This run uses the IHP SG13G2 PDK with a modified .lib file. The gates' delay, capacitance and power values were changed, so the results differ from those of the original IHP SG13G2. The other PDK files (.lef, .gds, wire RC) are unchanged.

--- config.mk ---
export PLATFORM = ihp-sg13g2
export DESIGN_NAME = usb_port_sched
export DESIGN_NICKNAME = d
export VERILOG_FILES = /design/src/rtl/usb_if_pkg.sv /design/src/rtl/usb_rr_arb3.sv /design/src/rtl/usb_port_sched.sv
export SDC_FILE = /design/constraint.sdc
export NUM_CORES = 1
export LEC_CHECK = 0
export BUFFER_PORTS_ARGS = -buffer_cell sg13g2_buf_2
export CAP_MARGIN = 25
export CORE_UTILIZATION = 30
export CTS_BUF_LIST = sg13g2_buf_8 sg13g2_buf_16
export CTS_CLUSTER_DIAMETER = 50
export DETAILED_ROUTE_END_ITERATION = 10
export GPL_TIMING_DRIVEN = 1
export LIB_FILES = /design/modified/sg13g2_stdcell_typ_1p20V_25C.lib
export PLACE_DENSITY_LB_ADDON = 0.25
export SLEW_MARGIN = 0
export SYNTH_ARGS = -nofsm -noshare
export SYNTH_HDL_FRONTEND = slang
export SYNTH_SLANG_ARGS = --single-unit
export TNS_END_PERCENT = 10
--- constraint.sdc ---
create_clock -name clk_i -period 1.1 [get_ports clk_i]
set_input_delay 0.11 -clock clk_i [delete_from_list [all_inputs] [get_ports clk_i]]
set_output_delay 0.11 -clock clk_i [all_outputs]
set_load 0.01 [all_outputs]
--- src/rtl/usb_if_pkg.sv ---
// Shared encodings for the FX3 port scheduler: FSM states, port indices and FIFOADDR codes.
package usb_if_pkg;

  typedef enum logic [2:0] {StIdle, StAddr, StStrt, StWait, StGap} sched_state_e;

  localparam logic [1:0] PortDpi = 2'd0;
  localparam logic [1:0] PortDpo = 2'd1;
  localparam logic [1:0] PortCpi = 2'd2;

  localparam logic [1:0] FifoAdrDpi = 2'b00;
  localparam logic [1:0] FifoAdrDpo = 2'b01;
  localparam logic [1:0] FifoAdrCpi = 2'b10;

  function automatic logic [1:0] onehot_to_port(input logic [2:0] oh);
    if (oh[2]) return PortCpi;
    if (oh[1]) return PortDpo;
    return PortDpi;
  endfunction

  function automatic logic [1:0] port_fifoadr(input logic [1:0] port);
    case (port)
      PortDpo: return FifoAdrDpo;
      PortCpi: return FifoAdrCpi;
      default: return FifoAdrDpi;
    endcase
  endfunction

endpackage

--- src/rtl/usb_rr_arb3.sv ---
// Three-way round-robin picker: search starts at the port after the last served one.
module usb_rr_arb3
  import usb_if_pkg::*;
(
  input  logic [2:0] eligible,
  input  logic [1:0] last,
  output logic [2:0] winner
);

  logic [1:0] first, second, third;

  always_comb begin
    case (last)
      PortDpi: begin first = PortDpo; second = PortCpi; third = PortDpi; end
      PortDpo: begin first = PortCpi; second = PortDpi; third = PortDpo; end
      default: begin first = PortDpi; second = PortDpo; third = PortCpi; end
    endcase
    winner = '0;
    if (eligible[first]) winner[first] = 1'b1;
    else if (eligible[second]) winner[second] = 1'b1;
    else if (eligible[third]) winner[third] = 1'b1;
  end

endmodule

--- src/rtl/usb_port_sched.sv ---
// FX3 slave-FIFO bus scheduler: round-robin grant, address setup, start pulse,
// done/timeout wait and turnaround gap.
module usb_port_sched
  import usb_if_pkg::*;
#(
  parameter int unsigned ADDR_SETUP = 2,
  parameter int unsigned TURN_CYC   = 1,
  parameter int unsigned TIMEOUT    = 1024
) (
  input  logic       clk_i,
  input  logic       rstn_i,
  input  logic [2:0] en_i,
  input  logic [2:0] req_i,
  input  logic [2:0] done_i,
  output logic [2:0] strt_o,
  output logic [2:0] abort_o,
  output logic [1:0] fifoadr_o,
  output logic [2:0] grant_o,
  output logic       busy_o,
  output logic [7:0] err_cnt_o
);

  localparam logic [15:0] AddrLast = 16'(ADDR_SETUP - 1);
  localparam logic [15:0] WaitLast = 16'(TIMEOUT - 1);
  localparam logic [15:0] GapLast  = 16'((TURN_CYC > 0) ? TURN_CYC - 1 : 0);
  localparam bit          SkipGap  = (TURN_CYC == 0);

  sched_state_e state_q, state_d;
  logic [15:0]  cnt_q, cnt_d;
  logic [2:0]   grant_q, grant_d;
  logic [1:0]   fifoadr_q, fifoadr_d;
  logic [1:0]   last_q, last_d;
  logic [7:0]   err_q, err_d;
  logic [2:0]   winner;
  logic         leave;

  usb_rr_arb3 u_arb (
    .eligible (en_i & req_i),
    .last     (last_q),
    .winner   (winner)
  );

  always_comb begin
    state_d   = state_q;
    cnt_d     = cnt_q + 16'd1;
    grant_d   = grant_q;
    fifoadr_d = fifoadr_q;
    last_d    = last_q;
    err_d     = err_q;
    strt_o    = '0;
    abort_o   = '0;
    leave     = 1'b0;
    unique case (state_q)
      StIdle: begin
        cnt_d = '0;
        if (winner != 3'b000) begin
          grant_d   = winner;
          fifoadr_d = port_fifoadr(onehot_to_port(winner));
          state_d   = StAddr;
        end
      end
      StAddr: begin
        if (cnt_q == AddrLast) begin
          cnt_d   = '0;
          state_d = StStrt;
        end
      end
      StStrt: begin
        strt_o  = grant_q;
        cnt_d   = '0;
        state_d = StWait;
      end
      StWait: begin
        // Done on the expiry cycle takes priority over the abort.
        if ((done_i & grant_q) != 3'b000) begin
          leave = 1'b1;
        end else if (cnt_q == WaitLast) begin
          abort_o = grant_q;
          leave   = 1'b1;
          if (err_q != 8'hFF) err_d = err_q + 8'd1;
        end
        if (leave) begin
          last_d = onehot_to_port(grant_q);
          cnt_d  = '0;
          if (SkipGap) begin
            grant_d = '0;
            state_d = StIdle;
          end else begin
            state_d = StGap;
          end
        end
      end
      StGap: begin
        if (cnt_q == GapLast) begin
          cnt_d   = '0;
          grant_d = '0;
          state_d = StIdle;
        end
      end
      default: begin
        cnt_d   = '0;
        grant_d = '0;
        state_d = StIdle;
      end
    endcase
  end

  always_ff @(posedge clk_i) begin
    if (!rstn_i) begin
      state_q   <= StIdle;
      cnt_q     <= '0;
      grant_q   <= '0;
      fifoadr_q <= FifoAdrDpi;
      last_q    <= PortCpi;
      err_q     <= '0;
    end else begin
      state_q   <= state_d;
      cnt_q     <= cnt_d;
      grant_q   <= grant_d;
      fifoadr_q <= fifoadr_d;
      last_q    <= last_d;
      err_q     <= err_d;
    end
  end

  assign grant_o   = grant_q;
  assign fifoadr_o = fifoadr_q;
  assign busy_o    = (state_q != StIdle);
  assign err_cnt_o = err_q;

endmodule

--- ihp-sg13g2_excerpts/config.mk ---
# Some lines of ihp-sg13g2/config.mk
# A value set with ?= is a default, which the design's own settings replace.
export DONT_USE_CELLS += \
sg13g2_lgcp_1 \
sg13g2_sighold \
sg13g2_slgcp_1 \
sg13g2_dfrbp_2
export MIN_ROUTING_LAYER    ?= Metal2
export MAX_ROUTING_LAYER    ?= Metal5
--- ihp-sg13g2_excerpts/tech.lef ---
# Some lines of ihp-sg13g2/lef/sg13g2_tech.lef
LAYER Metal2
  TYPE ROUTING ;
  DIRECTION VERTICAL ;
  PITCH 0.48 ;
  WIDTH 0.20 ;
END Metal2
LAYER Metal3
  TYPE ROUTING ;
  DIRECTION HORIZONTAL ;
  PITCH 0.42 ;
  WIDTH 0.20 ;
END Metal3
LAYER Metal4
  TYPE ROUTING ;
  DIRECTION VERTICAL ;
  PITCH 0.48 ;
  WIDTH 0.20 ;
END Metal4
LAYER Metal5
  TYPE ROUTING ;
  DIRECTION HORIZONTAL ;
  PITCH 0.42 ;
  WIDTH 0.20 ;
END Metal5
# Some lines of ihp-sg13g2/lef/sg13g2_stdcell.lef
SITE CoreSite
  CLASS CORE ;
  SIZE 0.48 BY 3.78 ;
END CoreSite
--- ihp-sg13g2_excerpts/setRC.tcl ---
# Some lines of ihp-sg13g2/setRC.tcl
# Resistance in kohm and capacitance in pF, per um of wire. Final timing uses extracted values instead.
set_layer_rc -layer Metal2 -resistance 2.53519E-03 -capacitance 1.69121E-04
set_layer_rc -layer Metal3 -resistance 1.54329E-03 -capacitance 1.82832E-04
set_layer_rc -layer Metal4 -resistance 6.31424E-04 -capacitance 1.66454E-04
set_layer_rc -layer Metal5 -resistance 6.84051E-04 -capacitance 8.57431E-05
set_wire_rc -signal -resistance 2.07259E-03 -capacitance 1.73072E-04
set_wire_rc -clock -resistance 2.48603E-03 -capacitance 1.44812E-04
--- ihp-sg13g2_excerpts/modified/cells.lib ---
/* modified .lib: these are not the original PDK's values */
/* An excerpt, not the whole library; the values are the modified ones that the flow read. Cells:
   for some kinds of gate, the type with the most instances after synthesis of the first run. It
   also covers part of the worst setup path after layout of the first run. Delay tables are given
   for some arcs of that path, cut to the rows and columns near its slews and loads. Further tables
   are examples, with their first few index points only. Other cells, attributes and tables are
   omitted. */
/* /design/modified/sg13g2_stdcell_typ_1p20V_25C.lib (modified) */
library (sg13g2_stdcell_typ_1p20V_25C) {
  delay_model : table_lookup;
  capacitive_load_unit (1,pf);
  leakage_power_unit : "1pW";
  time_unit : "1ns";
  voltage_unit : "1V";
  input_threshold_pct_fall : 50;
  input_threshold_pct_rise : 50;
  nom_voltage : 1.2;
  output_threshold_pct_fall : 50;
  output_threshold_pct_rise : 50;
  slew_lower_threshold_pct_fall : 20;
  slew_lower_threshold_pct_rise : 20;
  slew_upper_threshold_pct_fall : 80;
  slew_upper_threshold_pct_rise : 80;
  power_lut_template (POWER_7x7ds1) {
    variable_1 : input_transition_time;
    variable_2 : total_output_net_capacitance;
  }
  lu_table_template (TIMING_DELAY_7x7ds1) {
    variable_1 : input_net_transition;
    variable_2 : total_output_net_capacitance;
  }
  power_lut_template (passive_POWER_7x1ds1) {
    variable_1 : input_transition_time;
  }
  cell (sg13g2_a21oi_1) {
    area : 9.072;
    cell_leakage_power : 67.5414;
    pin (Y) {
      direction : "output";
      function : "!((A1*A2)+B1)";
      max_capacitance : 0.3;
      timing () {
        related_pin : "A1";
        timing_sense : negative_unate;
        timing_type : combinational;
        cell_rise (TIMING_DELAY_7x7ds1) {
          index_1 ("0.0186, 0.0966");
          index_2 ("0.001, 0.0234");
          values ( \
            "0.0576995, 0.219805", \
            "0.0893568, 0.259729" \
          );
        }
      }
      internal_power () {
        related_pin : "B1";
        rise_power (POWER_7x7ds1) {
          index_1 ("0.0186, 0.0966, 0.174");
          index_2 ("0.001, 0.0234");
          values ( \
            "0.00149925, 0.00179838", \
            "0.00145951, 0.00163201", \
            "0.00156246, 0.00158083" \
          );
        }
      }
    }
    pin (A1) {
      direction : "input";
      capacitance : 0.00283308;
      rise_capacitance : 0.00280676;
      fall_capacitance : 0.0028594;
    }
    pin (A2) {
      direction : "input";
      capacitance : 0.00286652;
      rise_capacitance : 0.00291007;
      fall_capacitance : 0.00282297;
    }
    pin (B1) {
      direction : "input";
      capacitance : 0.00270559;
      rise_capacitance : 0.00277187;
      fall_capacitance : 0.00263932;
    }
  }
  cell (sg13g2_and2_1) {
    area : 9.072;
    cell_leakage_power : 75.6855;
    pin (X) {
      direction : "output";
      function : "(A*B)";
      max_capacitance : 0.3;
    }
    pin (A) {
      direction : "input";
      capacitance : 0.00203405;
      rise_capacitance : 0.0020355;
      fall_capacitance : 0.00203259;
    }
    pin (B) {
      direction : "input";
      capacitance : 0.0020289;
      rise_capacitance : 0.0020716;
      fall_capacitance : 0.00198619;
    }
  }
  cell (sg13g2_and4_1) {
    area : 14.5152;
    pin (X) {
      direction : "output";
      function : "(A*B*C*D)";
      max_capacitance : 0.3;
      timing () {
        related_pin : "C";
        timing_sense : positive_unate;
        timing_type : combinational;
        cell_rise (TIMING_DELAY_7x7ds1) {
          index_1 ("0.0966, 0.174, 0.3294");
          index_2 ("0.001, 0.0234, 0.039");
          values ( \
            "0.141027, 0.212841, 0.251918", \
            "0.159582, 0.232383, 0.271566", \
            "0.188797, 0.264313, 0.3038" \
          );
        }
      }
    }
    pin (A) {
      direction : "input";
      capacitance : 0.00189582;
      rise_capacitance : 0.00188512;
      fall_capacitance : 0.00190651;
    }
    pin (B) {
      direction : "input";
      capacitance : 0.00199663;
      rise_capacitance : 0.00202421;
      fall_capacitance : 0.00196905;
    }
    pin (C) {
      direction : "input";
      capacitance : 0.00199295;
      rise_capacitance : 0.00202798;
      fall_capacitance : 0.00195793;
    }
    pin (D) {
      direction : "input";
      capacitance : 0.00199932;
      rise_capacitance : 0.0020419;
      fall_capacitance : 0.00195674;
    }
  }
  cell (sg13g2_buf_1) {
    area : 7.2576;
    cell_leakage_power : 70.6029;
    pin (X) {
      direction : "output";
      function : "A";
      max_capacitance : 0.3;
    }
    pin (A) {
      direction : "input";
      capacitance : 0.00215022;
      rise_capacitance : 0.00217809;
      fall_capacitance : 0.00212235;
    }
  }
  cell (sg13g2_buf_2) {
    area : 9.072;
    pin (X) {
      direction : "output";
      function : "A";
      max_capacitance : 0.6;
      timing () {
        related_pin : "A";
        timing_sense : positive_unate;
        timing_type : combinational;
        cell_rise (TIMING_DELAY_7x7ds1) {
          index_1 ("0.0186, 0.0966");
          index_2 ("0.001, 0.0468");
          values ( \
            "0.0611144, 0.13756", \
            "0.101924, 0.179548" \
          );
        }
      }
    }
    pin (A) {
      direction : "input";
      capacitance : 0.0024883;
      rise_capacitance : 0.00252985;
      fall_capacitance : 0.00244674;
    }
  }
  cell (sg13g2_dfrbpq_1) {
    area : 48.9888;
    cell_leakage_power : 408.413;
    pin (Q) {
      direction : "output";
      function : "IQ";
      max_capacitance : 0.3;
      timing () {
        related_pin : "CLK";
        timing_sense : non_unate;
        timing_type : rising_edge;
        cell_rise (TIMING_DELAY_7x7ds1) {
          index_1 ("0.0186, 0.0966");
          index_2 ("0.001, 0.0234");
          values ( \
            "0.154749, 0.21934", \
            "0.191944, 0.257105" \
          );
        }
      }
    }
    pin (CLK) {
      direction : "input";
      capacitance : 0.00202187;
      rise_capacitance : 0.00216763;
      fall_capacitance : 0.00185181;
      internal_power () {
        rise_power (passive_POWER_7x1ds1) {
          index_1 ("0.0186, 0.0966");
          values ( \
            "0.00751182, 0.00724914" \
          );
        }
      }
    }
    pin (D) {
      direction : "input";
      capacitance : 0.00103632;
      rise_capacitance : 0.00102896;
      fall_capacitance : 0.0010437;
    }
    pin (RESET_B) {
      direction : "input";
      capacitance : 0.00371326;
      rise_capacitance : 0.00372051;
      fall_capacitance : 0.00370722;
    }
    ff (IQ,IQN) {
      clear : "RESET_B'";
      clocked_on : "CLK";
      next_state : "D";
    }
  }
  cell (sg13g2_inv_1) {
    area : 5.4432;
    cell_leakage_power : 56.7029;
    pin (Y) {
      direction : "output";
      function : "!(A)";
      max_capacitance : 0.3;
      timing () {
        related_pin : "A";
        timing_sense : negative_unate;
        timing_type : combinational;
        cell_rise (TIMING_DELAY_7x7ds1) {
          index_1 ("0.0186, 0.0966, 0.174");
          index_2 ("0.001, 0.0234");
          values ( \
            "0.0193308, 0.0798031", \
            "0.0374434, 0.119736", \
            "0.0464917, 0.151368" \
          );
        }
      }
    }
    pin (A) {
      direction : "input";
      capacitance : 0.00212191;
      rise_capacitance : 0.00216021;
      fall_capacitance : 0.00208363;
    }
  }
  cell (sg13g2_mux2_1) {
    area : 18.144;
    cell_leakage_power : 263.583;
    pin (X) {
      direction : "output";
      function : "(!S*A0)+(S*A1)";
      max_capacitance : 0.3;
      timing () {
        related_pin : "A0";
        timing_sense : positive_unate;
        timing_type : combinational;
        cell_rise (TIMING_DELAY_7x7ds1) {
          index_1 ("0.0186, 0.0966");
          index_2 ("0.001, 0.0234, 0.039");
          values ( \
            "0.0777625, 0.147273, 0.190965", \
            "0.112718, 0.182556, 0.226343" \
          );
        }
      }
    }
    pin (A0) {
      direction : "input";
      capacitance : 0.00297519;
      rise_capacitance : 0.00302062;
      fall_capacitance : 0.00292975;
    }
    pin (A1) {
      direction : "input";
      capacitance : 0.00308653;
      rise_capacitance : 0.00313178;
      fall_capacitance : 0.00304128;
    }
    pin (S) {
      direction : "input";
      capacitance : 0.00540383;
      rise_capacitance : 0.00545335;
      fall_capacitance : 0.00535431;
    }
  }
  cell (sg13g2_nand2_1) {
    area : 7.2576;
    cell_leakage_power : 85.3079;
    pin (Y) {
      direction : "output";
      function : "!(A*B)";
      max_capacitance : 0.3;
    }
    pin (A) {
      direction : "input";
      capacitance : 0.00279935;
      rise_capacitance : 0.00283981;
      fall_capacitance : 0.00275889;
    }
    pin (B) {
      direction : "input";
      capacitance : 0.00288878;
      rise_capacitance : 0.00300315;
      fall_capacitance : 0.00277439;
    }
  }
  cell (sg13g2_nand4_1) {
    area : 10.8864;
    pin (Y) {
      direction : "output";
      function : "!(A*B*C*D)";
      max_capacitance : 0.3;
      timing () {
        related_pin : "D";
        timing_sense : negative_unate;
        timing_type : combinational;
        cell_fall (TIMING_DELAY_7x7ds1) {
          index_1 ("0.0186, 0.0966");
          index_2 ("0.001, 0.0234, 0.039");
          values ( \
            "0.0605581, 0.19045, 0.27991", \
            "0.0794196, 0.211689, 0.301413" \
          );
        }
      }
    }
    pin (A) {
      direction : "input";
      capacitance : 0.0027849;
      rise_capacitance : 0.0028154;
      fall_capacitance : 0.00275439;
    }
    pin (B) {
      direction : "input";
      capacitance : 0.00292003;
      rise_capacitance : 0.00301377;
      fall_capacitance : 0.00282628;
    }
    pin (C) {
      direction : "input";
      capacitance : 0.0029382;
      rise_capacitance : 0.00304427;
      fall_capacitance : 0.00283213;
    }
    pin (D) {
      direction : "input";
      capacitance : 0.00290936;
      rise_capacitance : 0.00302763;
      fall_capacitance : 0.0027911;
    }
  }
  cell (sg13g2_nor3_1) {
    area : 9.072;
    cell_leakage_power : 104.593;
    pin (Y) {
      direction : "output";
      function : "!(A+B+C)";
      max_capacitance : 0.3;
      internal_power () {
        related_pin : "C";
        rise_power (POWER_7x7ds1) {
          index_1 ("0.0186, 0.0966, 0.174");
          index_2 ("0.001, 0.0234");
          values ( \
            "0.00350529, 0.00389087", \
            "0.00334599, 0.00363771", \
            "0.00348496, 0.00357191" \
          );
        }
      }
    }
    pin (A) {
      direction : "input";
      capacitance : 0.00222813;
      rise_capacitance : 0.0021979;
      fall_capacitance : 0.00225835;
    }
    pin (B) {
      direction : "input";
      capacitance : 0.00223647;
      rise_capacitance : 0.00222936;
      fall_capacitance : 0.00224359;
    }
    pin (C) {
      direction : "input";
      capacitance : 0.00214508;
      rise_capacitance : 0.00220237;
      fall_capacitance : 0.00208779;
    }
  }
  cell (sg13g2_nor4_1) {
    area : 10.8864;
    pin (Y) {
      direction : "output";
      function : "!(A+B+C+D)";
      max_capacitance : 0.3;
      timing () {
        related_pin : "C";
        timing_sense : negative_unate;
        timing_type : combinational;
        cell_rise (TIMING_DELAY_7x7ds1) {
          index_1 ("0.0966, 0.174");
          index_2 ("0.001, 0.0234");
          values ( \
            "0.0996841, 0.320117", \
            "0.113609, 0.340192" \
          );
        }
      }
    }
    pin (A) {
      direction : "input";
      capacitance : 0.00221019;
      rise_capacitance : 0.00218478;
      fall_capacitance : 0.00223561;
    }
    pin (B) {
      direction : "input";
      capacitance : 0.00222222;
      rise_capacitance : 0.00221546;
      fall_capacitance : 0.00222897;
    }
    pin (C) {
      direction : "input";
      capacitance : 0.00219952;
      rise_capacitance : 0.00220977;
      fall_capacitance : 0.00218928;
    }
    pin (D) {
      direction : "input";
      capacitance : 0.00209612;
      rise_capacitance : 0.0021641;
      fall_capacitance : 0.00202814;
    }
  }
  cell (sg13g2_o21ai_1) {
    area : 9.072;
    cell_leakage_power : 103.845;
    pin (Y) {
      direction : "output";
      function : "!((A1+A2)*B1)";
      max_capacitance : 0.3;
      timing () {
        related_pin : "A1";
        timing_sense : negative_unate;
        timing_type : combinational;
        cell_rise (TIMING_DELAY_7x7ds1) {
          index_1 ("0.0186, 0.0966");
          index_2 ("0.001, 0.0234, 0.039");
          values ( \
            "0.0561469, 0.187847, 0.278027", \
            "0.0800926, 0.215067, 0.305484" \
          );
        }
      }
    }
    pin (A1) {
      direction : "input";
      capacitance : 0.00286582;
      rise_capacitance : 0.00294455;
      fall_capacitance : 0.00278708;
    }
    pin (A2) {
      direction : "input";
      capacitance : 0.00283951;
      rise_capacitance : 0.00299841;
      fall_capacitance : 0.00268061;
    }
    pin (B1) {
      direction : "input";
      capacitance : 0.00272819;
      rise_capacitance : 0.00280468;
      fall_capacitance : 0.00265169;
    }
  }
  cell (sg13g2_tiehi) {
    area : 7.2576;
    cell_leakage_power : 45.2916;
    pin (L_HI) {
      direction : "output";
      function : "1";
    }
  }
  cell (sg13g2_xor2_1) {
    area : 14.5152;
    cell_leakage_power : 103.498;
    pin (X) {
      direction : "output";
      function : "(A^B)";
      max_capacitance : 0.3;
      timing () {
        related_pin : "A";
        timing_sense : non_unate;
        timing_type : combinational;
        cell_rise (TIMING_DELAY_7x7ds1) {
          index_1 ("0.0186, 0.0966");
          index_2 ("0.001, 0.0234");
          values ( \
            "0.0528536, 0.1716", \
            "0.0786056, 0.20139" \
          );
        }
      }
    }
    pin (A) {
      direction : "input";
      capacitance : 0.00551546;
      rise_capacitance : 0.0055811;
      fall_capacitance : 0.0054498;
    }
    pin (B) {
      direction : "input";
      capacitance : 0.00493019;
      rise_capacitance : 0.0050081;
      fall_capacitance : 0.00485227;
    }
  }
}
Results with the modified .lib:
# [Cells and area after synthesis of the first run, for the excerpt's cell types]
[synth_cells_by_type] lib_cell="dfrbpq_1" count=34 total_area_um2=1665.6
[synth_cells_by_type] lib_cell="nand2_1" count=22 total_area_um2=159.7
[synth_cells_by_type] lib_cell="a21oi_1" count=19 total_area_um2=172.4
[synth_cells_by_type] lib_cell="nor3_1" count=18 total_area_um2=163.3
[synth_cells_by_type] lib_cell="and2_1" count=17 total_area_um2=154.2
[synth_cells_by_type] lib_cell="nand4_1" count=14 total_area_um2=152.4
[synth_cells_by_type] lib_cell="xor2_1" count=10 total_area_um2=145.2
[synth_cells_by_type] lib_cell="and4_1" count=8 total_area_um2=116.1
[synth_cells_by_type] lib_cell="inv_1" count=8 total_area_um2=43.5
[synth_cells_by_type] lib_cell="o21ai_1" count=6 total_area_um2=54.4
[synth_cells_by_type] lib_cell="nor4_1" count=5 total_area_um2=54.4
[synth_cells_by_type] lib_cell="mux2_1" count=4 total_area_um2=72.6
[synth_cells_by_type] lib_cell="buf_1" count=4 total_area_um2=29.0
[synth_cells_by_type] lib_cell="buf_2" count=2 total_area_um2=18.1
[synth_cells_by_type] lib_cell="tiehi" count=1 total_area_um2=7.3
[synth_cells_by_type] lib_cell="types not in the excerpt (14)" count=45 total_area_um2=522.5
[synth_cells_by_type] lib_cell="total" count=217 total_area_um2=3530.7

# [Worst setup path after layout of the first run, arc by arc]
# Loads are pin plus wire capacitance. Wire resistance can move a delay away from a plain table lookup.
[layout_launch] kind="register to output" launch_clk_at_ns=0.1842
[layout_arcs] lib_cell="dfrbpq_1" pins="CLK to Q" edges="rise to rise" input_wire_delay_ns=0.0000 input_transition_ns=0.0285 fanout=4 load_pF=0.0172 cell_delay_ns=0.2062 out_arrival_ns=0.3904
[layout_arcs] lib_cell="nand4_1" pins="D to Y" edges="rise to fall" input_wire_delay_ns=0.0003 input_transition_ns=0.0771 fanout=2 load_pF=0.0092 cell_delay_ns=0.1230 out_arrival_ns=0.5136
[layout_arcs] lib_cell="nor4_1" pins="C to Y" edges="fall to rise" input_wire_delay_ns=0.0001 input_transition_ns=0.0999 fanout=1 load_pF=0.0032 cell_delay_ns=0.1214 out_arrival_ns=0.6352
[layout_arcs] lib_cell="and4_1" pins="C to X" edges="rise to rise" input_wire_delay_ns=0.0000 input_transition_ns=0.0980 fanout=2 load_pF=0.0097 cell_delay_ns=0.1693 out_arrival_ns=0.8044
[layout_arcs] lib_cell="buf_2" pins="A to X" edges="rise to rise" input_wire_delay_ns=0.0001 input_transition_ns=0.0538 fanout=3 load_pF=0.0116 cell_delay_ns=0.0972 out_arrival_ns=0.9018
[layout_arcs] lib_cell="and2_1" pins="B to X" edges="rise to rise" input_wire_delay_ns=0.0002 input_transition_ns=0.0387 fanout=1 load_pF=0.0033 cell_delay_ns=0.0739 out_arrival_ns=0.9758
[layout_arcs] lib_cell="buf_2" pins="A to X" edges="rise to rise" input_wire_delay_ns=0.0000 input_transition_ns=0.0267 fanout=1 load_pF=0.0124 cell_delay_ns=0.0842 out_arrival_ns=1.0601
[layout_capture] arrival_time_ns=1.0603 required_ns=0.9900 slack_ns=-0.0703

Results with the modified .lib:
==> results, run 1 <==
- The flow ran to the end, but the final reports show violations.
- The final reports fail on negative setup slack.
- Along the worst hold path, the cell count comes to 2.
- The number of endpoints with negative hold slack in the final report was 0.
- The CTS sink count is 34.
- The worst setup path is launched from a flop.
- Yosys attributes the largest share of cell area to sg13g2_dfrbpq_1 (47%), sg13g2_a21oi_1 (4.9%), sg13g2_nor3_1 (4.6%), sg13g2_nand2_1 (4.5%), sg13g2_and2_1 (4.4%).
- The number of cells produced by synthesis is 217.
- Setup repair after global routing could not meet its margin everywhere.
- The die is around 140 µm tall.
- The category of the critical setup timing path is reg -> out.
- The worst hold-check path type is in -> reg.
- The cell that appears most often on the critical path is sg13g2_buf_2.
- The clock period minus worst slack is approximately 1.2 ns.
- In this design, the stage delay of the slowest critical-path cell is between 0.2 and 0.25 ns.
- The share of synthesized area in the top cell type comes to 47.2%.
- The highest metal layer carrying signal wires in the routed design is Metal4.
- The cell area after layout is approximately 0.0046 mm².
- The worst pin sits at a relative slew slack of around 90%.
- The design draws 0.00233 W.
- The data required time of the critical path is between 0.9 and 1 ns.
- The first detailed-routing pass took 4 iterations.
- Traced cell by cell, the critical path runs through nand4_1 -> nor4_1 -> and4_1 -> buf_2 -> and2_1 -> buf_2.
- A synthesized cell averages approximately 16 µm².
- The destination of the critical timing path is abort_o[2].
- For this run, the total global-route usage over all layers was measured as under 10%.
- The first routing iteration left 94 violations.
- The number of placement rows is 28.
- In this run, placement finished with an instance count of between 300 and 400.
- The most common cell in the synthesized netlist is sg13g2_dfrbpq_1.
- The tap cell instance count is 0.
- The final number of setup-violating endpoints is 6.
- For this run, the number of Yosys warnings is 1.
- The worst setup path is captured at an output pin.
- The power density over the cells is slightly above 500 mW/mm².
- The number of pins exceeding their max-slew limit in the final report is 0.
- The final weighted congestion in routability-driven placement is 0.436.
- For this block, wires on Metal2 add up to between 3 and 4 mm.
- From synthesis to final layout, the design area changed by 29.9%.
- Input and output buffers added on the ports amount to 30.
- The total of max-cap violations is 0.
- The HPWL after detailed placement is 5.10 mm.
- The largest individual stage delay along the critical path comes from the cell sg13g2_dfrbpq_1.
- The maximum number of pins on one net before global-route repair is 9.
- The synthesized netlist contains 29 unique library cells.
- After synthesis, the most frequently instantiated cells are sg13g2_dfrbpq_1 (34), sg13g2_nand2_1 (22), sg13g2_a21oi_1 (19), sg13g2_nor3_1 (18), sg13g2_and2_1 (17).
- Of the available clock period, the critical path in the final layout requires 106%.
- The later pin in the worst-skew pair is clocked with a latency of between 0.15 and 0.2 ns.
- Global routing finished with a remaining overflow of 0.
- Between clock sinks in the finished design, the worst skew comes to 0.00371 ns.
- The core footprint is about 0.011 mm².
- The cell family contributing the most delay on the critical path is simple AND/OR/NAND/NOR gates.
- The wire length of the first global-routing pass is between 10 and 15 mm.
- The clock root buffer master is sg13g2_buf_8.
- The number of buffers inserted by hold repair at cts is 0.
- The share of synthesized area occupied by flip-flops and latches is between 40% and 50%.
- Once placement finished, the instance area stood at between 0.004 and 0.005 mm².
- The top-level port count is 31.
- Fill cells in the final layout number between 700 and 800.
- The die covers roughly 0.021 mm².
- In this run the critical register-to-register path is launched from grant_o[2].
- The static leakage is 346 nW.
- The capture point of the worst reg-to-reg path is err_cnt_o[1].
- TritonCTS built the clock tree.
- For this run, the post-layout net count is approximately 340.
- The slack of the critical path is -0.0703 ns.
- The number of antenna diodes in the final layout is 0.
- The initial antenna violation count is 0.
- The Metal3 routed wirelength is approximately 3.1 mm.
- After clock tree synthesis, the clock-pin slew on the worst setup and hold paths is roughly 0.03 ns.
- The final wirelength is around 6.7 mm.
- The number of max-fanout violations in the final report came to 0.
- The length in cells of the worst reg-to-reg path is 7.
- The number of logic stages on the critical path including buffering is 6.
- The die span in x is between 100 and 150 µm.
- The critical-path maximum fanout is 4.
- The post-route netlist has approximately a fifth of its cells at a drive strength greater than 1.
- sg13g2_dfrbpq_1 takes more of the synthesized area than any other cell.
- The number of vias in the routed layout is between 1.5k and 2k.
- The number of global-route vias before repair is 1,823.
- After synthesis the cells add up to approximately 0.0035 mm².
- The deepest clock path buffer count is 2.
- The wire length on Metal4 is 87 µm.
- The final non-filler cell total is approximately 330.
- After detailed routing, the number of remaining DRC violations is 0.
- For this configuration, the core starts out at a cell density of 30.9%.
- The count of nets left with antenna violations once routing finished came out at 0.
- Using the TritonRoute via totals, the vias-per-cell ratio works out to about 5.4.
- The launching element of the worst setup path is cnt_q[1].
- The worst ir drop on vdd is between 3000 and 4000 µV.
- The top flip-flop cell by instance count after synthesis is sg13g2_dfrbpq_1.
- CTS built an H-tree with a depth of 3.
- The average wire per standard cell is 20.2 µm.
- Timing would allow up to 854 MHz.
- At the worst endpoint, the arrival time is 1.06 ns.
- The critical path contains buffers and inverters numbering 2 combined.
- The reg-to-reg setup timing slack is -0.03 ns.
- Clock tree synthesis inserted a total of 9 buffers.
- At the pin with the least slew margin, the transition time is 0.246 ns.
- Synthesis inferred 34 register bits.
## placed cells by master, fill, tap and decap left out, drive strengths merged
cell	synthesis	layout
a22oi	2	2
dfrbpq	34	34
nand2b	4	4
a21o	5	5
mux2	4	4
nor2	8	8
tiehi	1	34
nand4	14	14
and3	3	3
nand3b	2	2
o21ai	6	6
xor2	10	10
a21oi	20	20
and4	9	9
nand3	7	7
xnor2	6	6
nor4	6	6
and2	17	17
nand2	23	23
inv	8	15
nor2b	2	2
buf	8	80
nor3	18	18
## final cells by class
cell class | instances | area (µm²) | share of cell area, %
flip-flops and latches | 34 | 1670 | 36.5
repair buffers | 71 | 617 | 13.4
clock buffers | 9 | 212 | 4.63
inverters | 8 | 43.5 | 0.949
multi-input cells | 166 | 1760 | 38.3
clock inverters | 7 | 38.1 | 0.831
tie cells | 34 | 247 | 5.38
## kinds of logic (layout without fill, tap and decap cells)
group | after synthesis | after routing | synth area share [%]
compound gates | 33 | 33 | 9.25
xor+xnor | 16 | 16 | 6.58
buf+inv | 16 | 95 | 3.91
flops | 34 | 34 | 47.2
mux | 4 | 4 | 2.06
other cells | 1 | 34 | 0.206
simple gates | 113 | 113 | 30.8
## how the worst min path moves through the flow
stage	slack [ns]	to	startpoint
finish	0.13	err_cnt_o[6]	rstn_i
global route	0.13	err_cnt_o[6]	rstn_i
CTS	0.13	err_cnt_o[6]	rstn_i
detailed placement	0.29	fifoadr_o[0]	fifoadr_o[0]
global placement	0.29	fifoadr_o[1]	fifoadr_o[1]
floorplan	0.23	fifoadr_o[0]	en_i[1]
## flip-flops by register name, indices dropped and copies added (netlist names)
signal / cells
last_q: 2
err_cnt_o: 8
state_q: 3
grant_o: 3
fifoadr_o: 2
cnt_q: 16
## what timing repair did
item / in CTS / in global routing
pin swaps: 9 / 3
gates resized for setup: 4 / 14
setup buffers: 3 / 1
setup endpoints to repair: 7 / 28
## through the flow
step | worst slack, ns | hold slack, ns | TNS [ns] | util (%)
4_1_cts | -0.0996 | 0.130 | -0.369 | 39.5
6_report | -0.0703 | 0.133 | -0.252 | 40.1
2_1_floorplan | -0.00960 | 0.229 | -0.00960 | -
3_5_place_dp | -0.0193 | 0.288 | -0.0193 | 37.0
3_3_place_gp | -0.00665 | 0.286 | -0.00665 | 37.0
5_1_grt | -0.154 | 0.134 | -1.47 | 40.1
## power by group
part           internal (W)  switching [W]
Clock              0.000611       0.000323
Combinational     0.0000914       0.000134
Sequential          0.00116     0.00000991
Total               0.00186       0.000466
## per-layer routing
layer | vias up | track usage, %
Metal5 | - | 0
Metal4 | 0 | 0
Metal3 | 19 | 7.71
Metal2 | 784 | 11.5
Metal1 | 987 | -
No activity file was read; power rests on OpenSTA's default activity.
==> run 2: changes to the inputs <==
--- a/config.mk
+++ b/config.mk
@@ -5,6 +5,7 @@
 export SDC_FILE = /design/constraint.sdc
 export NUM_CORES = 1
 export LEC_CHECK = 0
+export ABC_AREA = 1
 export BUFFER_PORTS_ARGS = -buffer_cell sg13g2_buf_2
 export CAP_MARGIN = 25
 export CORE_UTILIZATION = 30
Results with the modified .lib:
==> results, run 2 <==
- The H-tree depth reported by CTS is 3 (unchanged).
- The Metal3 routed wirelength was 2.55 mm (was 3.14 mm).
- The setup clock skew after layout is 0.00360 ns (was 0.00371 ns).
- The count of buffers inserted at the top-level ports is 30 (unchanged).
- Top library cells by usage in the layout, fill and taps aside: sg13g2_nand2_1 (57), sg13g2_inv_1 (42), sg13g2_nor2_1 (42) (was sg13g2_tiehi (34), sg13g2_buf_2 (34), sg13g2_buf_1 (34)).
- Leaving out fill and tap cells, the most frequent cell in the layout is sg13g2_nand2_1.
- The share of post-route cells with drive strength above 1 came to 21.1% (was 19.1%).
- The total global-route track usage is 4.52% (was 4.69%).
- The static leakage is 350 nW (was 346 nW).
- The area growth from synthesis to final layout is 27.9% (was 29.9%).
- The flop and latch count out of synthesis is 34 (unchanged).
- The cell type with the largest total area after synthesis is sg13g2_dfrbpq_1 (unchanged).
- The area of the die is 0.0206 mm² (about the same).
- The average wire per standard cell is 17.3 µm (was 20.2 µm).
- The switching power share of the total came to 23.2% (was 20.0%).
- The number of buffers created by CTS is 9 (unchanged).
- The type of destination of the critical path is an output pin (unchanged).
- The total of max-cap violations is 0 (unchanged).
- The wire length on Metal4 is 155 µm (was 87 µm).
- The vias per cell is 4.85 (was 5.44).
- The slack of the critical path is -0.0264 ns (was -0.0703 ns).
- The half-perimeter wire length after placement came to 4.83 mm (was 5.10 mm).
- The final non-filler cell total is 365 (was 329).
- The critical path's most frequent cell is sg13g2_nor3_2 (was sg13g2_buf_2).
- The startpoint type of the worst setup path was a flop (unchanged).
- The sequential power share is 46.6% (was 50.2%).
- The number of pins exceeding their max-slew limit in the final report came to 0 (unchanged).
- The wire length of the first global-routing pass is 10.3 mm (was 10.8 mm).
- The internal power is 0.00201 W (was 0.00186 W).
- The data required time of the critical path is 0.99 ns (about the same).
- The slew at the pin closest to its max-slew limit is 0.206 ns (was 0.246 ns).
- The DRC violation count after routing was 0 (unchanged).
- The total cell area at the placement stage is 0.00410 mm² (was 0.00423 mm²).
- The cell area after layout came to 0.00451 mm² (was 0.00459 mm²).
- The number of max-fanout violations in the final report is 0 (unchanged).
- The sum of overflow across all layers after global routing came to 0 (unchanged).
- The number of warnings printed during yosys synthesis is 1 (unchanged).
- The number of endpoints with negative hold slack in the final report is 0 (unchanged).
- The clock period minus worst slack is 1.13 ns (was 1.17 ns).
- The top-level port count is 31 (unchanged).
- The initial core utilization is 30.9% (about the same).
- The number of placement rows is 28 (unchanged).
- The number of DRC markers in iteration 0 is 122 (was 94).
- Synth cell count leaders: sg13g2_nand2_1 (60), sg13g2_nor2_1 (47), sg13g2_inv_1 (39), sg13g2_dfrbpq_1 (34), sg13g2_nor2b_1 (14) (was sg13g2_dfrbpq_1 (34), sg13g2_nand2_1 (22), sg13g2_a21oi_1 (19), sg13g2_nor3_1 (18), sg13g2_and2_1 (17)).
- Violations in the final reports: negative setup slack (unchanged).
- The part of the power in the clock network was 35.7% (was 40.1%).
- The endpoint arrival time on the critical path came to 1.02 ns (was 1.06 ns).
- The area of the mapped netlist was 0.00353 mm² (about the same).
- The number of global-route vias before repair is 1,845 (was 1,823).
- The latest clock arrival within the worst-skew pair is 0.19 ns (about the same).
- The core footprint is 0.0114 mm² (unchanged).
- The antenna diode count came to 0 (unchanged).
- The number of vias in the routed layout is 1,769 (was 1,790).
- The combinational fraction of design power is 17.7% (was 9.7%).
- The final weighted congestion in routability-driven placement is 0.461 (was 0.436).
- The clock root buffer master is sg13g2_buf_8 (unchanged).
- Run status: finished with violations (unchanged).
- The deepest clock path buffer count is 2 (unchanged).
- Cell types with the largest area share after synthesis: sg13g2_dfrbpq_1 (47%), sg13g2_nand2_1 (12%), sg13g2_nor2_1 (9.7%), sg13g2_inv_1 (6.0%), sg13g2_nor2b_1 (3.6%) (was sg13g2_dfrbpq_1 (47%), sg13g2_a21oi_1 (4.9%), sg13g2_nor3_1 (4.6%), sg13g2_nand2_1 (4.5%), sg13g2_and2_1 (4.4%)).
- The final-stage net count is 372 (was 335).
- The top flip-flop cell by instance count after synthesis was sg13g2_dfrbpq_1 (unchanged).
- The normalized max-slew margin is 91.8% (was 90.2%).
- The mean area per synthesized cell is 13.4 µm² (was 16.3 µm²).
- The switching power is 0.000605 W (was 0.000466 W).
- Setup repair after global routing missed its margin: true (unchanged).
- The initial antenna violation count came to 0 (unchanged).
- The worst ir drop on vdd was 5770 µV (was 3850 µV).
- The die span in x is 143 µm (about the same).
- The CTS sink count is 34 (unchanged).
- The wire length on Metal2 was 3.59 mm (was 3.43 mm).
- The library cell with the highest instance count after synthesis is sg13g2_nand2_1 (was sg13g2_dfrbpq_1).
- The cell at the slowest stage of the critical path is sg13g2_dfrbpq_2 (was sg13g2_dfrbpq_1).
- The register containing the most flip-flops in the final layout is cnt_q (unchanged).
- The worst hold-check path type is in -> reg (unchanged).
- The critical-path maximum fanout is 4 (unchanged).
- The final wirelength is 6.30 mm (was 6.66 mm).
- The power density over the cells was 579 mW/mm² (was 507 mW/mm²).
- The number of cells produced by synthesis is 264 (was 217).
- Crit path cell chain: inv_4 -> nor3_2 -> nand4_1 -> nor3_2 -> nand3_1 -> inv_2 -> nand2_2 -> nor2_2 -> buf_2 (was nand4_1 -> nor4_1 -> and4_1 -> buf_2 -> and2_1 -> buf_2).
- The share of synthesized area occupied by flip-flops and latches is 47.2% (about the same).
- The final number of setup-violating endpoints came to 14 (was 6).
- The post-route clock period utilization is 102% (was 106%).
- The tap cell instance count came to 0 (unchanged).
- The number of distinct standard cells referenced by the synthesized netlist came to 25 (was 29).
- The post-CTS clock slew at the launch and capture registers of the worst setup and hold paths came to 0.03 ns (about the same).
- The chip height is 143 µm (about the same).
- The placed cell count was 338 (was 309).
- The number of routed nets with antenna violations came to 0 (unchanged).
- The stage delay of the slowest cell on the critical path is 0.19 ns (was 0.21 ns).
- The highest achievable clock rate was 888 MHz (was 854 MHz).
- The top-area cell type share of the netlist area is 47.2% (about the same).
- The first-pass iteration count of the detailed router was 4 (unchanged).
- The clock tree from TritonCTS is built (unchanged).
- The maximum number of pins on one net before global-route repair is 9 (unchanged).
- The number of flip-flops in the largest register is 16 (unchanged).
- The category of the critical setup timing path is reg -> out (unchanged).
- The accumulated negative setup slack was -0.180 ns (was -0.252 ns).
-- run 2: changes by cell type in the layout (fill, tap and decap cells not counted), sizes merged, moves of 10 or more --
cell and delta:
buf -16, a21oi -16, xor2 -10, nor2b +13
and2 -14, nand2 +40, nor2 +44, inv +33
-- run 2: per-layer routing --
layer,vias to the layer above,share of wire [%],track usage (%)
Metal1,1009,-,-
Metal2,735,57,11.6
Metal5,-,0,0
Metal4,0,2.5,0
Metal3,25,41,6.99
-- run 2: layout make-up --
class | count | area, µm²
Clock inverter | 6 | 32.7
Multi-Input combinational cell | 185 | 1630
Tie cell | 34 | 247
Timing Repair Buffer | 55 | 472
Sequential cell | 34 | 1670
Fill cell | 769 | 6920
Clock buffer | 9 | 212
Inverter | 42 | 247
-- run 2: final timing paths --
path / depth (start not counted) / from / to / slack, ns
setup reg to reg: 13 / cnt_q[3] / err_cnt_o[4] / -0.02
setup / recovery: 9 / cnt_q[3] / abort_o[2] / -0.03
hold / removal: 3 / rstn_i / err_cnt_o[4] / 0.12
hold reg to reg: 2 / cnt_q[7] / cnt_q[7] / 0.28
-- run 2: logic make-up after synthesis --
family	after synthesis	share of synthesized area (%)
AO/OA/AOI/OAI	13	3.55
AND/OR/NAND/NOR	169	39.7
buffers and inverters	44	8.08
flip-flops	34	47.2
XOR/XNOR	3	1.23
other	1	0.206
-- run 2: repair_timing --
action	in CTS	in global routing
resized for setup	7	15
setup buffers	6	6
pin swaps	3	5
hold buffers	0	0
setup endpoints to repair	3	28
-- run 2: critical path: cells and delay by family (launching register included) --
family,cells,cell delay [ns]
flip-flops,1,0.19
buffers and inverters,3,0.16
AND/OR/NAND/NOR,6,0.48
-- run 2: power groups by stage --
stage	Combinational (W)	Sequential, W	Clock, W
after floorplan	0.000302	0.00123	0
after global placement	0.000444	0.00122	0
after detailed placement	0.000442	0.00123	0
after CTS	0.000448	0.00122	0.000960
after global routing	0.000532	0.00122	0.00102
final	0.000461	0.00122	0.000933
-- run 2: per-stage QoR --
stage	util (%)	hold WS, ns	setup slack (ns)	power, W
6_report	39.5	0.115	-0.0264	0.00261
5_1_grt	39.5	0.111	-0.149	0.00277
4_1_cts	38.6	0.105	-0.0716	0.00262
3_5_place_dp	35.9	0.272	0.0252	0.00167
3_3_place_gp	35.9	0.275	0.0560	0.00167
2_1_floorplan	-	0.238	0.0633	0.00153
==> run 3: changes to the inputs <==
--- a/config.mk
+++ b/config.mk
@@ -15,6 +15,7 @@
 export GPL_TIMING_DRIVEN = 1
 export LIB_FILES = /design/modified/sg13g2_stdcell_typ_1p20V_25C.lib
 export PLACE_DENSITY_LB_ADDON = 0.25
+export SETUP_SLACK_MARGIN = 0.05
 export SLEW_MARGIN = 0
 export SYNTH_ARGS = -nofsm -noshare
 export SYNTH_HDL_FRONTEND = slang
==> constraint.sdc (replaced) <==
create_clock -name clk_i -period 1.1 [get_ports clk_i]
set_input_delay 0 -clock clk_i [delete_from_list [all_inputs] [get_ports clk_i]]
set_output_delay 0 -clock clk_i [all_outputs]
set_load 0.01 [all_outputs]
Results with the modified .lib:
==> results, run 3 (synthesis results as in run 2) <==
- Run status: finished with violations (unchanged).
- Violations in the final reports: negative setup slack (unchanged).
- The worst ir drop on vdd is 4450 µV (was 5770 µV).
- The maximum number of pins on one net before global-route repair came to 9 (unchanged).
- The post-route clock period utilization is 102% (about the same).
- The global routing usage on Metal4 was 0% (unchanged).
- The register area is 0.00167 mm² (about the same).
- The first-pass iteration count of the detailed router was 4 (unchanged).
- The type of destination of the critical path is a flop (was output pin).
- The total of max-cap violations is 0 (unchanged).
- The final weighted congestion in routability-driven placement is 0.463 (was 0.461).
- The half-perimeter wire length after placement is 4.68 mm (was 4.83 mm).
- The highest-utilization routing layer at the global route stage is Metal2 (unchanged).
- The initial antenna violation count is 0 (unchanged).
- The static leakage is 348 nW (was 350 nW).
- The clock period minus worst slack is 1.12 ns (was 1.13 ns).
- The startpoint type of the worst setup path is a flop (unchanged).
- The average wire per standard cell came to 16.5 µm (was 17.3 µm).
- The normalized max-slew margin is 92.0% (was 91.8%).
- The clock tree from TritonCTS is built (unchanged).
- The number of inserted filler cells in the final layout came to 760 (was 769).
- The slack of the critical path is -0.0246 ns (was -0.0264 ns).
- The top-level port count was 31 (unchanged).
- Top library cells by usage in the layout, fill and taps aside: sg13g2_nand2_1 (56), sg13g2_inv_1 (44), sg13g2_nor2_1 (42) (was sg13g2_nand2_1 (57), sg13g2_inv_1 (42), sg13g2_nor2_1 (42)).
- The number of flip-flops in the largest register is 16 (unchanged).
- The slew at the pin closest to its max-slew limit came to 0.200 ns (was 0.206 ns).
- The CTS sink count is 34 (unchanged).
- The Metal3 capacity usage during global routing is 7.01% (was 6.99%).
- The initial core utilization came to 30.9% (unchanged).
- The area of the die is 0.0206 mm² (unchanged).
- The clock root buffer master is sg13g2_buf_8 (unchanged).
- The category of the critical setup timing path is reg -> reg (was reg -> out).
- The vias per cell is 4.83 (was 4.85).
- The total global-route track usage was 4.40% (was 4.52%).
- The global routing Metal2 resource utilization was 11.0% (was 11.6%).
- The antenna diode count is 0 (unchanged).
- The placed cell count came to 339 (was 338).
- The register containing the most flip-flops in the final layout is cnt_q (unchanged).
- The number of placement rows came to 28 (unchanged).
- The endpoint arrival time on the critical path is 1.19 ns (was 1.02 ns).
- The final number of setup-violating endpoints is 17 (was 14).
- The number of DRC markers in iteration 0 is 106 (was 122).
- The number of max-fanout violations in the final report is 0 (unchanged).
- The post-CTS clock slew at the launch and capture registers of the worst setup and hold paths is 0.03 ns (about the same).
- The share of post-route cells with drive strength above 1 is 20.4% (was 21.1%).
- The deepest clock path buffer count is 2 (unchanged).
- The number of global-route vias before repair was 1,891 (was 1,845).
- The number of endpoints with negative hold slack in the final report is 0 (unchanged).
- The chip height is 143 µm (unchanged).
- The number of buffers inserted by hold repair at cts is 0 (unchanged).
- The core footprint is 0.0114 mm² (unchanged).
- The multi-input combinational cell area is 0.00162 mm² (was 0.00163 mm²).
- The critical-path maximum fanout is 4 (unchanged).
- The sum of overflow across all layers after global routing is 0 (unchanged).
- The count of buffers inserted at the top-level ports was 30 (unchanged).
- The highest achievable clock rate is 889 MHz (was 888 MHz).
- Setup repair after global routing missed its margin: true (unchanged).
- The wire length of the first global-routing pass is 10.2 mm (was 10.3 mm).
- The number of routed nets with antenna violations is 0 (unchanged).
- The final core utilization is 40.0% (was 39.5%).
- The number of pins exceeding their max-slew limit in the final report is 0 (unchanged).
- The data required time of the critical path came to 1.17 ns (was 0.99 ns).
- The number of vias in the routed layout was 1,802 (was 1,769).
- The setup clock skew after layout was 0.00386 ns (was 0.00360 ns).
- The most common library cell in the layout ignoring fill and taps is sg13g2_nand2_1 (unchanged).
- The die span in x was 143 µm (unchanged).
- The power density over the cells came to 569 mW/mm² (was 579 mW/mm²).
- The final-stage net count is 380 (was 372).
- The DRC violation count after routing is 0 (unchanged).
- The final wirelength is 6.15 mm (was 6.30 mm).
- The final non-filler cell total is 373 (was 365).
- The latest clock arrival within the worst-skew pair was 0.18 ns (was 0.19 ns).
- The tap cell instance count is 0 (unchanged).
- The H-tree depth reported by CTS was 3 (unchanged).
- The area growth from synthesis to final layout is 29.5% (was 27.9%).
- The number of buffers created by CTS came to 9 (unchanged).
- The worst hold-check path type is in -> reg (unchanged).
-- run 3: cell types whose count changed in the layout (fill, tap and decap cells not counted), sizes merged --
cell,change
buf,+8
-- run 3: power by group --
part / switching (W) / internal [W]
logic: 0.000259 / 0.000194
registers: 0.0000202 / 0.00120
clock network: 0.000320 / 0.000609
total: 0.000599 / 0.00200
-- run 3: final timing paths --
path | depth (start not counted) | slack, ns | endpoint | startpoint
hold reg to reg | 2 | 0.27 | err_cnt_o[2] | err_cnt_o[2]
hold / removal | 2 | 0.006 | last_q[1] | rstn_i
setup / recovery | 12 | -0.02 | err_cnt_o[2] | cnt_q[1]
setup reg to reg | 12 | -0.02 | err_cnt_o[2] | cnt_q[1]
-- run 3: per-layer routing --
layer / wire (µm) / up-vias
Metal1: - / 1024
Metal2: 3470 / 763
Metal3: 2560 / 15
Metal4: 113 / 0
Metal5: 0 / -
-- run 3: per-stage QoR --
stage	hold slack, ns	area (µm²)	TNS (ns)	total power, W	worst slack, ns
final	0.00585	4570	-0.252	0.00260	-0.0246
after global routing	0.00704	4570	-4.76	0.00275	-0.197
after CTS	0.00294	4530	-0.382	0.00263	-0.0379
after detailed placement	0.205	4110	0	0.00167	0.00670
after global placement	0.211	4110	0	0.00167	0.0325
after floorplan	0.128	3770	0	0.00153	0.0633
-- run 3: repair_timing --
item / CTS / global route
pin swaps: 13 / 8
gates resized for setup: 10 / 11
endpoints found under the setup margin: 19 / 34
endpoints found under the hold margin: 0 / 0
setup buffers: 18 / 2
-- run 3: final cells by class --
class	instances	share of cell area, %
Clock inverter	6	0.715
Inverter	42	5.24
Tie cell	34	5.40
Multi-Input combinational cell	185	35.4
Sequential cell	34	36.5
Timing Repair Buffer	63	12.1
Clock buffer	9	4.65
-- run 3: worst max-delay path, cell delays in order, from the launching register on --
cell and delay (ns):
sg13g2_dfrbpq_2 0.18, sg13g2_nand2_2 0.04, sg13g2_nor3_2 0.09, sg13g2_nand4_1 0.11
sg13g2_nor3_2 0.10, sg13g2_nand3_1 0.09, sg13g2_inv_2 0.05, sg13g2_nand2_2 0.05
sg13g2_buf_1 0.08, sg13g2_nor2_2 0.08, sg13g2_nand2_2 0.04, sg13g2_nor2b_2 0.07
sg13g2_nor2_2 0.03
